### config.mk
export PLATFORM = ihp-sg13g2
export DESIGN_NAME = load_store_unit
export DESIGN_NICKNAME = d
export VERILOG_FILES = /design/src/rtl/load_store_unit.sv
export SDC_FILE = /design/constraint.sdc
export NUM_CORES = 1
export LEC_CHECK = 0
export ABC_AREA = 1
export ABC_CLOCK_PERIOD_IN_PS = 2000
export BUFFER_PORTS_ARGS = -buffer_cell sg13g2_buf_2
export CAP_MARGIN = 5
export CORE_UTILIZATION = 50
export CTS_CLUSTER_DIAMETER = 30
export DETAILED_ROUTE_END_ITERATION = 10
export GPL_TIMING_DRIVEN = 0
export PLACE_DENSITY = 0.75
export SYNTH_ARGS = -nofsm -noshare
export SYNTH_HDL_FRONTEND = slang
export SYNTH_SLANG_ARGS = --single-unit
### constraint.sdc
create_clock -name clk -period 2 [get_ports clk]
set_clock_uncertainty 0.1 [all_clocks]
set_input_delay 0.1 -clock clk [delete_from_list [all_inputs] [get_ports clk]]
set_output_delay 0.1 -clock clk [all_outputs]
set_load 0.05 [all_outputs]
### src/rtl/load_store_unit.sv
// rtl/load_store_unit.sv - sequential load/store unit between execute stage and byte-enabled data BRAM
// Splits word-crossing accesses into two beats (or faults them) and extends load data.
module load_store_unit #(
  parameter int DATA_WIDTH     = 32,
  parameter int ADDR_WIDTH     = 32,
  parameter bit MISALIGN_SPLIT = 1'b1
) (
  input  logic                                      clk,
  input  logic                                      rst_n,
  input  logic                                      req_valid,
  output logic                                      req_ready,
  input  logic                                      req_we,
  input  logic [2:0]                                req_func3,
  input  logic [ADDR_WIDTH-1:0]                     req_addr,
  input  logic [DATA_WIDTH-1:0]                     req_wdata,
  output logic                                      rsp_valid,
  output logic [DATA_WIDTH-1:0]                     rsp_rdata,
  output logic                                      rsp_fault,
  output logic                                      mem_en,
  output logic [DATA_WIDTH/8-1:0]                   mem_we,
  output logic [ADDR_WIDTH-$clog2(DATA_WIDTH/8)-1:0] mem_addr,
  output logic [DATA_WIDTH-1:0]                     mem_wdata,
  input  logic [DATA_WIDTH-1:0]                     mem_rdata
);
  localparam int NB  = DATA_WIDTH / 8;
  localparam int OFS = $clog2(NB);
  localparam int WA  = ADDR_WIDTH - OFS;

  typedef enum logic [2:0] {S_IDLE, S_ISSUE0, S_ISSUE1, S_WAIT, S_RESP} state_t;

  state_t                  state, state_next;
  logic                    we_q, fault_q, fault_next;
  logic [2:0]              func3_q;
  logic [ADDR_WIDTH-1:0]   addr_q;
  logic [DATA_WIDTH-1:0]   wdata_q, word0_q, word1_q;

  function automatic logic func3_legal(input logic we, input logic [2:0] f3);
    case (f3)
      3'b000, 3'b001, 3'b010: return 1'b1;
      3'b011:                 return DATA_WIDTH == 64;
      3'b100, 3'b101:         return !we;
      3'b110:                 return !we && DATA_WIDTH == 64;
      default:                return 1'b0;
    endcase
  endfunction

  function automatic logic crosses(input logic [OFS-1:0] off, input logic [1:0] szc);
    return (int'(off) + (1 << szc)) > NB;
  endfunction

  logic [OFS-1:0]           off_q;
  int                       sz_q;
  logic                     split_q;
  logic [WA-1:0]            word0_addr;
  logic [2*NB-1:0]          mask2;
  logic [2*DATA_WIDTH-1:0]  data2, shifted2;
  logic [DATA_WIDTH-1:0]    wsz, shifted, load_ext;
  logic                     sign_bit;

  assign off_q      = addr_q[OFS-1:0];
  assign sz_q       = 1 << func3_q[1:0];
  assign split_q    = crosses(off_q, func3_q[1:0]);
  assign word0_addr = addr_q[ADDR_WIDTH-1:OFS];

  // Store lanes span two words so the second beat is just the upper half.
  always_comb begin
    wsz = '0;
    for (int i = 0; i < NB; i++)
      wsz[8*i +: 8] = (i < sz_q) ? wdata_q[8*i +: 8] : 8'h00;
    data2 = {{DATA_WIDTH{1'b0}}, wsz} << {off_q, 3'b000};
    mask2 = '0;
    for (int i = 0; i < 2*NB; i++)
      mask2[i] = (i >= int'(off_q)) && (i < int'(off_q) + sz_q);
  end

  always_comb begin
    shifted2 = {word1_q, word0_q} >> {off_q, 3'b000};
    shifted  = shifted2[DATA_WIDTH-1:0];
    case (func3_q[1:0])
      2'd0:    sign_bit = shifted[7];
      2'd1:    sign_bit = shifted[15];
      2'd2:    sign_bit = shifted[31];
      default: sign_bit = shifted[DATA_WIDTH-1];
    endcase
    sign_bit = sign_bit & !func3_q[2];
    load_ext = '0;
    for (int i = 0; i < NB; i++)
      load_ext[8*i +: 8] = (i < sz_q) ? shifted[8*i +: 8] : {8{sign_bit}};
  end

  always_comb begin
    state_next = state;
    fault_next = 1'b0;
    req_ready  = 1'b0;
    mem_en     = 1'b0;
    mem_we     = '0;
    mem_addr   = '0;
    mem_wdata  = '0;
    case (state)
      S_IDLE: begin
        req_ready  = 1'b1;
        fault_next = !func3_legal(req_we, req_func3) ||
                     (!MISALIGN_SPLIT && crosses(req_addr[OFS-1:0], req_func3[1:0]));
        if (req_valid) state_next = fault_next ? S_RESP : S_ISSUE0;
      end
      S_ISSUE0: begin
        mem_en     = 1'b1;
        mem_addr   = word0_addr;
        mem_we     = we_q ? mask2[NB-1:0] : '0;
        mem_wdata  = we_q ? data2[DATA_WIDTH-1:0] : '0;
        state_next = split_q ? S_ISSUE1 : (we_q ? S_RESP : S_WAIT);
      end
      S_ISSUE1: begin
        mem_en     = 1'b1;
        mem_addr   = word0_addr + WA'(1);
        mem_we     = we_q ? mask2[2*NB-1:NB] : '0;
        mem_wdata  = we_q ? data2[2*DATA_WIDTH-1:DATA_WIDTH] : '0;
        state_next = we_q ? S_RESP : S_WAIT;
      end
      S_WAIT:  state_next = S_RESP;
      S_RESP:  state_next = S_IDLE;
      default: state_next = S_IDLE;
    endcase
  end

  assign rsp_valid = (state == S_RESP);
  assign rsp_fault = (state == S_RESP) && fault_q;
  assign rsp_rdata = (state == S_RESP && !we_q && !fault_q) ? load_ext : '0;

  always_ff @(posedge clk) begin
    if (!rst_n) begin
      state   <= S_IDLE;
      we_q    <= 1'b0;
      fault_q <= 1'b0;
      func3_q <= '0;
      addr_q  <= '0;
      wdata_q <= '0;
      word0_q <= '0;
      word1_q <= '0;
    end else begin
      state <= state_next;
      case (state)
        S_IDLE: if (req_valid) begin
          we_q    <= req_we;
          func3_q <= req_func3;
          addr_q  <= req_addr;
          wdata_q <= req_wdata;
          fault_q <= fault_next;
          word0_q <= '0;
          word1_q <= '0;
        end
        S_ISSUE1: if (!we_q) word0_q <= mem_rdata;
        S_WAIT: begin
          if (split_q) word1_q <= mem_rdata;
          else         word0_q <= mem_rdata;
        end
        default: ;
      endcase
    end
  end
endmodule
Yosys cells after proc, flatten, opt, wreduce, memory -nomap -nowiden
Cells that the tools add are included.

Flip-flop bits (word level): 136. Input port bits: 103. Output and inout port bits: 102. Logic and storage cells: 97.

$add $sub $neg: 2. Magnitude comparators: 16. Equal/unequal tests: 13. Shifts and indexed selects: 3. Mux-type cells: 32. Bitwise logic cells: 1. Reduce and logical (&&, ||, !) cells: 22.

Operators by type and width (count): 32-bit two-way mux (7); 3-bit by 32-bit less-than comparator with 1-bit output (first input constant) (4); 4-bit by 32-bit less-than comparator with 1-bit output (first input constant) (4); 32-bit case mux with 2 select lines (2); 32-bit case mux with 3 select lines (1); 1-bit by 32-bit less-than comparator with 1-bit output (first input constant) (2); 2-bit by 32-bit less-than comparator with 1-bit output (first input constant) (2); 8-bit two-way mux (8); 32-bit by 5-bit left shift with 64-bit output (1); 64-bit by 5-bit right shift with 32-bit output (1); 30-bit case mux with 2 select lines (1); 3-bit by 32-bit adder with 32-bit output (1); 32-bit by 4-bit greater-than comparator with 1-bit output (second input constant) (1); 1-bit by 2-bit left shift with 32-bit output (first input constant) (1); 30-bit by 1-bit adder with 30-bit output (second input constant) (1); 3-bit two-way mux (4); 3-bit case mux with 4 select lines (1); 3-bit by 2-bit equality test with 1-bit output (second input constant) (3); 3-bit equality test (second input constant) (3); 4-bit two-way mux (2); 2-bit inequality test (second input constant) (4); 4-bit case mux with 2 select lines (1); 3-bit by 1-bit equality test with 1-bit output (second input constant) (2); 1-bit logical AND (6); other kinds (16) (26).

Logic depth before layout (Yosys ltp)
Gate-level depths: netlist (run 1).

Depth after elaboration: 7. Depth in mapped cells: 15. Mapped depth without buffers: 15.

Worst setup path after synthesis (run 1)
No wires, ideal clock.

Path type: reg-to-output. Start: register addr_q[3]. End: output port mem_addr[28]. Data arrival time: 2.185 ns. Required time: 1.800 ns. Setup slack: -0.385 ns. Cell stages (with the launch flop): 15. Buffers on the path: 0. Cells stage by stage: dfrbpq_1 > nand2_2 > nor3_2 > nand4_1 > nor3_2 > nand4_1 > nor3_2 > nand4_1 > nor3_2 > nand4_1 > nor3_2 > nand2_2 > nor2_2 > a21oi_1 > nor2b_1.

Longest elaborated chain between the ends: 2.

Ends and longest elaborated chain: start: declaration (RTL line 34) `logic [ADDR_WIDTH-1:0] addr_q;`; start signal: assignment (RTL line 146) `addr_q <= req_addr;`; 30-bit by 1-bit adder with 30-bit output (RTL line 115) `mem_addr = word0_addr + WA'(1);`; 30-bit case mux with 2 select lines (RTL line 99) `case (state)`; end: declaration (RTL line 21) `output logic [ADDR_WIDTH-$clog2(DATA_WIDTH/8)-1:0] mem_addr,`.

No other way between the ends.

Worst setup path in the final report (run 1)
Start: register addr_q[2]. End: output port mem_addr[27].

Same word-level chain as after synthesis.

==> results of run 1 <==
kinds of logic (layout without fill, tap and decap cells):
family	count (synthesis)	after routing	share of synthesized area, %
AO/OA/AOI/OAI	401	401	26.0
AND/OR/NAND/NOR	377	377	21.1
buffers and inverters	202	761	8.82
flip-flops	128	128	43.0
multiplexers	8	8	0.996
other	1	128	0.0498
synthesized netlist by cell type (2+ instances only):
library cell  number
o21ai_1          177
a21oi_1          161
dfrbpq_1         128
nand2_1          123
inv_1            106
nor2_1           100
buf_1             89
nand3_1           60
a22oi_1           47
nor3_1            44
nand2b_1          31
a21o_1            15
mux2_1             8
nor3_2             6
inv_2              5
nand2_2            4
nand4_1            4
nor2_2             2
nor2b_1            2
cell type report:
| type | instances | area [µm²] | area share [%] |
|---|---|---|---|
| Sequential cell | 128 | 6280 | 26.4 |
| Timing Repair Buffer | 516 | 6310 | 26.5 |
| Clock buffer | 49 | 1500 | 6.33 |
| Buffer | 84 | 706 | 2.97 |
| Inverter | 112 | 697 | 2.93 |
| Tie cell | 128 | 929 | 3.91 |
| Multi-Input combinational cell | 786 | 7340 | 30.9 |
power by group through the flow:
stage	sequential [mW]	combinational [mW]	clock [mW]
after CTS	4.28	2.77	3.35
after floorplan	4.22	1.58	0
final	4.32	3.21	3.42
after detailed placement	4.30	2.40	0
after global placement	4.28	2.22	0
after global routing	4.35	3.40	3.54
layer usage:
layer   global-route usage, %  vias up  part of all wire, %
Metal5                  0.233        -                 0.75
Metal2                   41.4     5383                   44
Metal3                   24.4     1122                   40
Metal4                   3.09       64                   15
Metal1                      -     5148                    -
final timing paths:
path | slack, ps | depth (start not counted) | end
worst max-delay path | -1090 | 20 | mem_addr[27]
worst min-delay path | 90 | 4 | addr_q[20]
worst max register to register | 40 | 11 | wdata_q[5]
worst min register to register | 210 | 2 | wdata_q[11]
sequential cells by signal, indices dropped and copies added (netlist names):
register  count
addr_q       32
wdata_q      32
word0_q      32
word1_q      24
func3_q       3
state         3
fault_q       1
we_q          1
stage by stage:
step,std cells,worst slack [ps]
after floorplan,1244,-303
after global routing,1803,-1190
after CTS,1829,-800
final,1803,-1090
after detailed placement,1534,-827
after global placement,1447,-697
critical path: stages, from the launching register on:
cell and delay, ps:
dfrbpq_2 200, nand2_2 60, nor3_2 120, nand4_1 180, buf_1 130, nor3_2 110
nand4_1 100, buf_2 110, nor3_2 150, nand4_1 150, buf_2 130, nor3_2 100
nand4_1 130, buf_2 120, nor3_2 160, nand2_2 130, nor2_2 80, nor2_1 60
o21ai_1 80, nand2_2 90, buf_4 120
repair_timing:
action / CTS / global route
setup buffers: 183 / 65
gates resized for setup: 183 / 178
endpoints found under the hold margin: 127 / 0
hold buffers: 101 / 0
pin swaps: 26 / 44
endpoints found under the setup margin: 130 / 189
==> results by group, run 1 <==
Routing
  – Metal3 routed WL: 23400 µm
  – WL/cell: 32.7 µm
  – First drt pass iteration count: 5
  – Antenna viol nets, final: 0
  – DR iter-0 viols: 1195
  – Final wirelength: 58900 µm
  – Metal4 routed WL: 8960 µm
  – Metal2 Routed Length: 26100 µm
  – Vias: 11.7k
  – # DRC: 0
  – Vias/cell: 6.50

Finish
  – Finished Cell Area: 23800 µm²
  – # fillers: 997
  – Ant diodes: 0
  – Final core occ: 83.9%
  – Commonest cells after routing, fill and taps aside: buf_1, o21ai_1, buf_2
  – Share of layout cells above drive strength 1: 25.7%
  – Commonest non-fill, non-tap cell in the layout: buf_1
  – Net count reported at finish: 1908
  – Area Growth Syn to Fin: 63.1%

Synthesis
  – Synthesized area per cell: 13.0 µm²
  – Yosys top cell by area: dfrbpq_1
  – Yosys cell types: 24
  – Yosys top cell area share: 43.0%
  – Mapped Cells: 1117
  – Cell Area, Synth: 14600 µm²
  – Sequential-to-total area share from yosys stat: 43.0%
  – Seq cells post-synth: 128
  – Yosys warnings: 1
  – Ys flop type: dfrbpq_1
  – Area contributors post-synth: dfrbpq_1, o21ai_1, a21oi_1

Placement
  – DP Area: 18000 µm²
  – I/O Buffers: 203
  – GP Congestion: 0.555
  – Sum of net half-perimeters after detailed placement: 35700 µm

Die
  – Ports: 205
  – N_taps: 0
  – Initial cell density of the core: 51.4%
  – Die W: 206 µm
  – Placeable Area: 28300 µm²
  – Die area: 42300 µm²
  – Row count: 44
  – Die Y: 206 µm

Critical path
  – Type of origin of the critical path: flip-flop
  – CP Launch Point: addr_q[2]
  – Data required, critical path: 1800 ps
  – Critical path class: reg2out
  – CP arrival: 2890 ps
  – CP Max Fanout: 4
  – Worst setup EP type: output port
  – Reg2Reg Launch Point: state[0]

STA
  – Rel. slew slack: 85.8%
  – Crit path time final: 3090 ps
  – Fmax: 324 MHz
  – Final Hold Vio Count: 0
  – # setup viols final: 55
  – Worst setup margin: -1090 ps
  – RSZ-0062 raised after global routing: yes
  – Worst Max-Slew Pin Slew: 355 ps
  – Final slew viol count: 0
  – WHS: 85.5 ps
  – Post-route setup TNS: -15840 ps
  – Tcrit/Tclk final: 155%
  – Max-fanout violation count: 1

Pwr
  – Logic pwr share: 29.3%
  – Internal power: 7.63 mW
  – Register share of total power: 39.5%
  – P_leak: 534 nW
  – Pwr Total: 10.9 mW
  – Maximum vdd drop: 31100 µV
  – Power Density: 461 nW/µm²
  – Clock share of power: 31.2%
  – Switching power: 3.32 mW
  – Sw frac: 30.3%

Clock network
  – Clk sinks: 128
  – Clk buf depth: 3
  – Worst-path clk slew: 30 ps
  – Clock tree root buffer cell: buf_8
  – Worst-skew pair later-pin latency: 370 ps
  – TritonCTS clock tree: built
  – H-tree levels: 5
  – Num CTS Buffers: 49

Min path
  – Worst min-delay path class: in2reg
  – HP Start: rst_n

Outcome
  – Failing checks: max-fanout violations, negative setup slack
  – Status: finished, violations left

GRT
  – Total grt overflow: 0
  – Largest net degree at the start of global routing: 17
  – Vias in the first global route: 11.0k
  – Initial antenna violation count: 0
  – GR Util All Layers: 16.7%
  – First-pass GRT wire length: 80200 µm

Job
  – Maxcap violations: 0
Power figures use the tool's default switching activity.
==> run 2, diff against run 1 <==
--- a/config.mk
+++ b/config.mk
@@ -9,11 +9,11 @@
 export ABC_CLOCK_PERIOD_IN_PS = 2000
 export BUFFER_PORTS_ARGS = -buffer_cell sg13g2_buf_2
 export CAP_MARGIN = 5
-export CORE_UTILIZATION = 50
+export CORE_UTILIZATION = 25
 export CTS_CLUSTER_DIAMETER = 30
 export DETAILED_ROUTE_END_ITERATION = 10
 export GPL_TIMING_DRIVEN = 0
-export PLACE_DENSITY = 0.75
+export PLACE_DENSITY = 0.41
 export SYNTH_ARGS = -nofsm -noshare
 export SYNTH_HDL_FRONTEND = slang
 export SYNTH_SLANG_ARGS = --single-unit
==> results by group, run 2 (synthesis gave the netlist of run 1 again) <==
GRT
  – Total grt overflow: 0
  – First-pass GRT wire length: 81300 µm
  – Initial antenna violation count: 0
  – Largest net degree at the start of global routing: 17
  – Vias in the first global route: 10.6k
  – GR Util All Layers: 9.63%

Critical path
  – Type of origin of the critical path: flip-flop
  – Worst setup EP type: output port
  – CP Max Fanout: 4
  – Data required, critical path: 1800 ps
  – CP arrival: 2600 ps
  – Critical path class: reg2out

Routing
  – First drt pass iteration count: 4
  – Antenna viol nets, final: 0
  – Vias/cell: 5.56
  – # DRC: 0
  – Final wirelength: 56600 µm
  – Vias: 10.1k
  – WL/cell: 31.2 µm
  – DR iter-0 viols: 576

STA
  – # setup viols final: 27
  – Fmax: 357 MHz
  – Worst setup margin: -799 ps
  – Crit path time final: 2800 ps
  – Tcrit/Tclk final: 140%
  – Worst Max-Slew Pin Slew: 302 ps
  – Post-route setup TNS: -9060 ps
  – RSZ-0062 raised after global routing: yes
  – Max-fanout violation count: 1
  – Rel. slew slack: 87.9%
  – Final Hold Vio Count: 0
  – WHS: 61.3 ps
  – Final slew viol count: 0

Die
  – Die W: 276 µm
  – Die Y: 276 µm
  – Row count: 63
  – Die area: 76400 µm²
  – Initial cell density of the core: 25.4%
  – N_taps: 0
  – Placeable Area: 57400 µm²
  – Ports: 205

Placement
  – I/O Buffers: 203
  – GP Congestion: 0.506
  – Pre-CTS setup slack: -1120 ps
  – Sum of net half-perimeters after detailed placement: 43400 µm
  – DP Area: 18000 µm²
  – Dpl cells: 1534

Finish
  – Ant diodes: 0
  – Net count reported at finish: 1916
  – Finished Cell Area: 24400 µm²
  – Area Growth Syn to Fin: 67.2%
  – Commonest cells after routing, fill and taps aside: buf_1, o21ai_1, buf_2
  – Post-Layout Cell Count: 1811
  – Commonest non-fill, non-tap cell in the layout: buf_1
  – Share of layout cells above drive strength 1: 27.6%
  – Final core occ: 42.4%
  – Largest registers: addr_q: 32 flops, wdata_q: 32 flops, word0_q: 32 flops

Clock network
  – Num CTS Buffers: 49
  – Clk sinks: 128
  – Worst-path clk slew: 30 ps
  – Worst-skew pair later-pin latency: 370 ps
  – Clk buf depth: 3
  – Clock tree root buffer cell: buf_8
  – TritonCTS clock tree: built
  – H-tree levels: 5

Outcome
  – Status: finished, violations left
  – Failing checks: max-fanout violations, negative setup slack

Job
  – Maxcap violations: 0

Pwr
  – Clock share of power: 30.7%
  – Maximum vdd drop: 7800 µV
  – Pwr Total: 11.0 mW
  – Power Density: 453 nW/µm²
  – Sw frac: 29.4%
  – Internal power: 7.80 mW
  – Register share of total power: 38.9%
  – P_leak: 2230 nW
  – Switching power: 3.25 mW
  – Logic pwr share: 30.4%

Min path
  – Worst min-delay path class: in2reg
run 2: changes by cell type in the layout (fill, tap and decap cells not counted):
cell,before,now
a21oi_1,144,121
a21oi_2,17,40
buf_1,214,207
buf_16,21,22
buf_2,160,146
buf_4,77,84
buf_8,76,96
dlygate4sd3_1,101,102
inv_2,23,22
inv_8,1,2
nand2_1,80,82
nand2_2,47,45
run 2: worst paths after layout:
kind	from	end	slack, ps	depth (start not counted)
worst min-delay path	rst_n	addr_q[5]	60	4
worst min register to register	wdata_q[10]	wdata_q[10]	210	2
worst max-delay path	addr_q[2]	mem_addr[25]	-800	17
worst max register to register	state[1]	addr_q[0]	160	15
run 2: power groups by stage:
stage / clock network, mW / logic (mW) / registers, mW
CTS: 3.43 / 3.02 / 4.29
finish: 3.39 / 3.35 / 4.30
global placement: 0 / 2.38 / 4.30
floorplan: 0 / 1.58 / 4.22
detailed placement: 0 / 2.55 / 4.30
global route: 3.57 / 3.66 / 4.34
run 2: cell type report:
| cell class | instances | area [µm²] |
|---|---|---|
| clock buffer | 49 | 1500 |
| timing repair buffer | 525 | 6630 |
| inverter | 112 | 708 |
| sequential | 128 | 6280 |
| multi-input combinational | 786 | 7460 |
| tie | 128 | 929 |
| buffer | 83 | 842 |
| fill | 3726 | 33000 |
run 2: what timing repair did:
item	in CTS	in global routing
gates resized for setup	291	165
setup buffers	169	59
pin swaps	35	40
hold buffers	102	0
endpoints found under the hold margin	127	0
endpoints found under the setup margin	146	187
run 2: routing by layer:
layer	track usage, %	vias to the layer above	wire, µm
Metal1	-	5161	-
Metal2	23.8	4639	29200
Metal3	15.2	267	25100
Metal4	0.418	0	2280
Metal5	0	-	0
run 2: worst max-delay path, stage by stage, from the launching register on:
cell and delay (ps):
dfrbpq_1 190, nand2_2 70, nor3_2 110, buf_1 90, nand4_1 150, nor3_2 120
nand4_1 170, nor3_2 120, nand4_1 170, nor3_2 120, nand4_1 140, buf_2 120
nor3_2 150, nand2_2 120, nand2_1 50, nand3_1 90, o21ai_1 70, buf_4 160
==> run 3, diff against run 2 <==
--- a/config.mk
+++ b/config.mk
@@ -10,6 +10,7 @@
 export BUFFER_PORTS_ARGS = -buffer_cell sg13g2_buf_2
 export CAP_MARGIN = 5
 export CORE_UTILIZATION = 25
+export CTS_BUF_LIST = sg13g2_buf_4
 export CTS_CLUSTER_DIAMETER = 30
 export DETAILED_ROUTE_END_ITERATION = 10
 export GPL_TIMING_DRIVEN = 0
==> results by group, run 3 (synthesis gave the netlist of run 1 again) <==
Job
  – Maxcap violations: 0

Pwr
  – Register share of total power: 45.2%
  – Internal power: 6.46 mW
  – Logic pwr share: 37.3%
  – Sw frac: 31.9%
  – Pwr Total: 9.49 mW
  – Power Density: 390 nW/µm²
  – P_leak: 2230 nW
  – Maximum vdd drop: 7220 µV
  – Switching power: 3.02 mW
  – Clock share of power: 17.5%

Routing
  – Antenna viol nets, final: 0
  – Final wirelength: 57100 µm
  – First drt pass iteration count: 5
  – Metal3 routed WL: 25100 µm
  – DR iter-0 viols: 600
  – Metal2 Routed Length: 29200 µm
  – Metal4 routed WL: 2790 µm
  – WL/cell: 31.2 µm
  – Vias/cell: 5.54
  – Vias: 10.1k
  – # DRC: 0

Die
  – Ports: 205
  – Placeable Area: 57400 µm²
  – Initial cell density of the core: 25.4%
  – Die W: 276 µm
  – Die Y: 276 µm
  – Row count: 63
  – Die area: 76400 µm²
  – N_taps: 0

Critical path
  – CP arrival: 2600 ps
  – Type of origin of the critical path: flip-flop
  – Data required, critical path: 1800 ps
  – FF-to-FF setup slack: 70 ps
  – Max incr delay on CP: 190 ps
  – Most frequent CP cell: buf_2
  – Worst setup EP type: output port
  – CP max stage cell: dfrbpq_1
  – CP Max Fanout: 3
  – Critical path class: reg2out

STA
  – Tcrit/Tclk final: 140%
  – RSZ-0062 raised after global routing: yes
  – Worst setup margin: -804 ps
  – Max-fanout violation count: 1
  – Final slew viol count: 0
  – # setup viols final: 58
  – Fmax: 357 MHz
  – Final Hold Vio Count: 0
  – Post-route setup TNS: -14670 ps
  – Worst Max-Slew Pin Slew: 287 ps
  – Crit path time final: 2800 ps
  – Rel. slew slack: 88.6%

Finish
  – Finished Cell Area: 24300 µm²
  – Commonest non-fill, non-tap cell in the layout: buf_1
  – Ant diodes: 0
  – Largest registers: addr_q: 32 flops, wdata_q: 32 flops, word0_q: 32 flops
  – Area Growth Syn to Fin: 66.9%
  – Net count reported at finish: 1934
  – Share of layout cells above drive strength 1: 29.2%
  – # fillers: 3728
  – Commonest cells after routing, fill and taps aside: buf_1, o21ai_1, buf_2

Clock network
  – Worst-path clk slew: 40 ps
  – Clock tree root buffer cell: buf_4
  – H-tree levels: 5
  – Clk sinks: 128
  – Num CTS Buffers: 49
  – Clk buf depth: 3
  – Worst-skew pair later-pin latency: 390 ps
  – TritonCTS clock tree: built

GRT
  – GR Util All Layers: 9.64%
  – Total grt overflow: 0
  – Vias in the first global route: 10.6k
  – First-pass GRT wire length: 81600 µm
  – Initial antenna violation count: 0
  – Largest net degree at the start of global routing: 17

Placement
  – DP Area: 18000 µm²
  – I/O Buffers: 203
  – Sum of net half-perimeters after detailed placement: 43400 µm
  – GP Congestion: 0.506

Min path
  – Worst min-delay path class: in2reg

Outcome
  – Failing checks: max-fanout violations, negative setup slack
  – Status: finished, violations left
[run 3: cell count changes in the layout (fill, tap and decap cells not counted), moves of 5 or more]
| cell | before | now |
|---|---|---|
| buf_4 | 84 | 124 |
| buf_16 | 22 | 17 |
| nand2_1 | 82 | 87 |
| buf_2 | 146 | 169 |
| buf_1 | 207 | 187 |
| nand2_2 | 45 | 40 |
| buf_8 | 96 | 76 |
| inv_2 | 22 | 17 |
[run 3: area by class of cell]
class	instances	area (µm²)	share of cell area, %
sequential	128	6280	25.8
inverter	112	717	2.95
buffer	83	920	3.78
tie	128	929	3.82
multi-input combinational	786	7470	30.7
clock buffer	49	711	2.92
timing repair buffer	543	7290	30.0
[run 3: repair_timing]
| action | CTS | global route |
|---|---|---|
| resized for setup | 316 | 210 |
| pin swaps | 38 | 38 |
| endpoints found under the setup margin | 146 | 193 |
| setup buffers | 176 | 122 |
| hold buffers | 102 | 0 |
| endpoints found under the hold margin | 127 | 0 |
[run 3: critical path, delay by kind of cell, from the launching register on]
family | cells | cell delay, ps
flops | 1 | 190
buf+inv | 23 | 1600
simple gates | 5 | 360
compound gates | 1 | 60
[run 3: through the flow]
| step | cells | hold WS (ps) | utilization [%] | setup slack [ps] |
|---|---|---|---|---|
| after floorplan | 1244 | 99.5 | - | -303 |
| after global placement | 1447 | 173 | 30.2 | -803 |
| after detailed placement | 1534 | 174 | 31.3 | -1120 |
| after CTS | 1829 | 40.2 | 40.1 | -854 |
| after global routing | 1829 | 29.1 | 42.4 | -1090 |
| final | 1829 | 16.7 | 42.4 | -804 |
[run 3: power by group through the flow]
| stage | sequential [mW] | combinational (mW) | clock (mW) |
|---|---|---|---|
| global placement | 4.30 | 2.38 | 0 |
| floorplan | 4.22 | 1.58 | 0 |
| global route | 4.32 | 3.84 | 1.82 |
| detailed placement | 4.30 | 2.55 | 0 |
| finish | 4.29 | 3.54 | 1.66 |
| CTS | 4.28 | 3.05 | 1.68 |
[run 3: worst paths after layout]
kind                                    end   startpoint  depth (start not counted)
worst max-delay path            mem_addr[5]    addr_q[2]                         29
worst min register to register  wdata_q[10]  wdata_q[10]                          2
worst min-delay path              addr_q[5]        rst_n                          4
worst max register to register  word0_q[19]     state[1]                         21
[run 3: layer usage]
metal   GRT usage (%)  vias up  part of all wire (%)
Metal1              -     5195                     -
Metal2           23.8     4620                    51
Metal3           15.2      324                    44
Metal4          0.468        2                   4.9
Metal5              0        -                0.0035
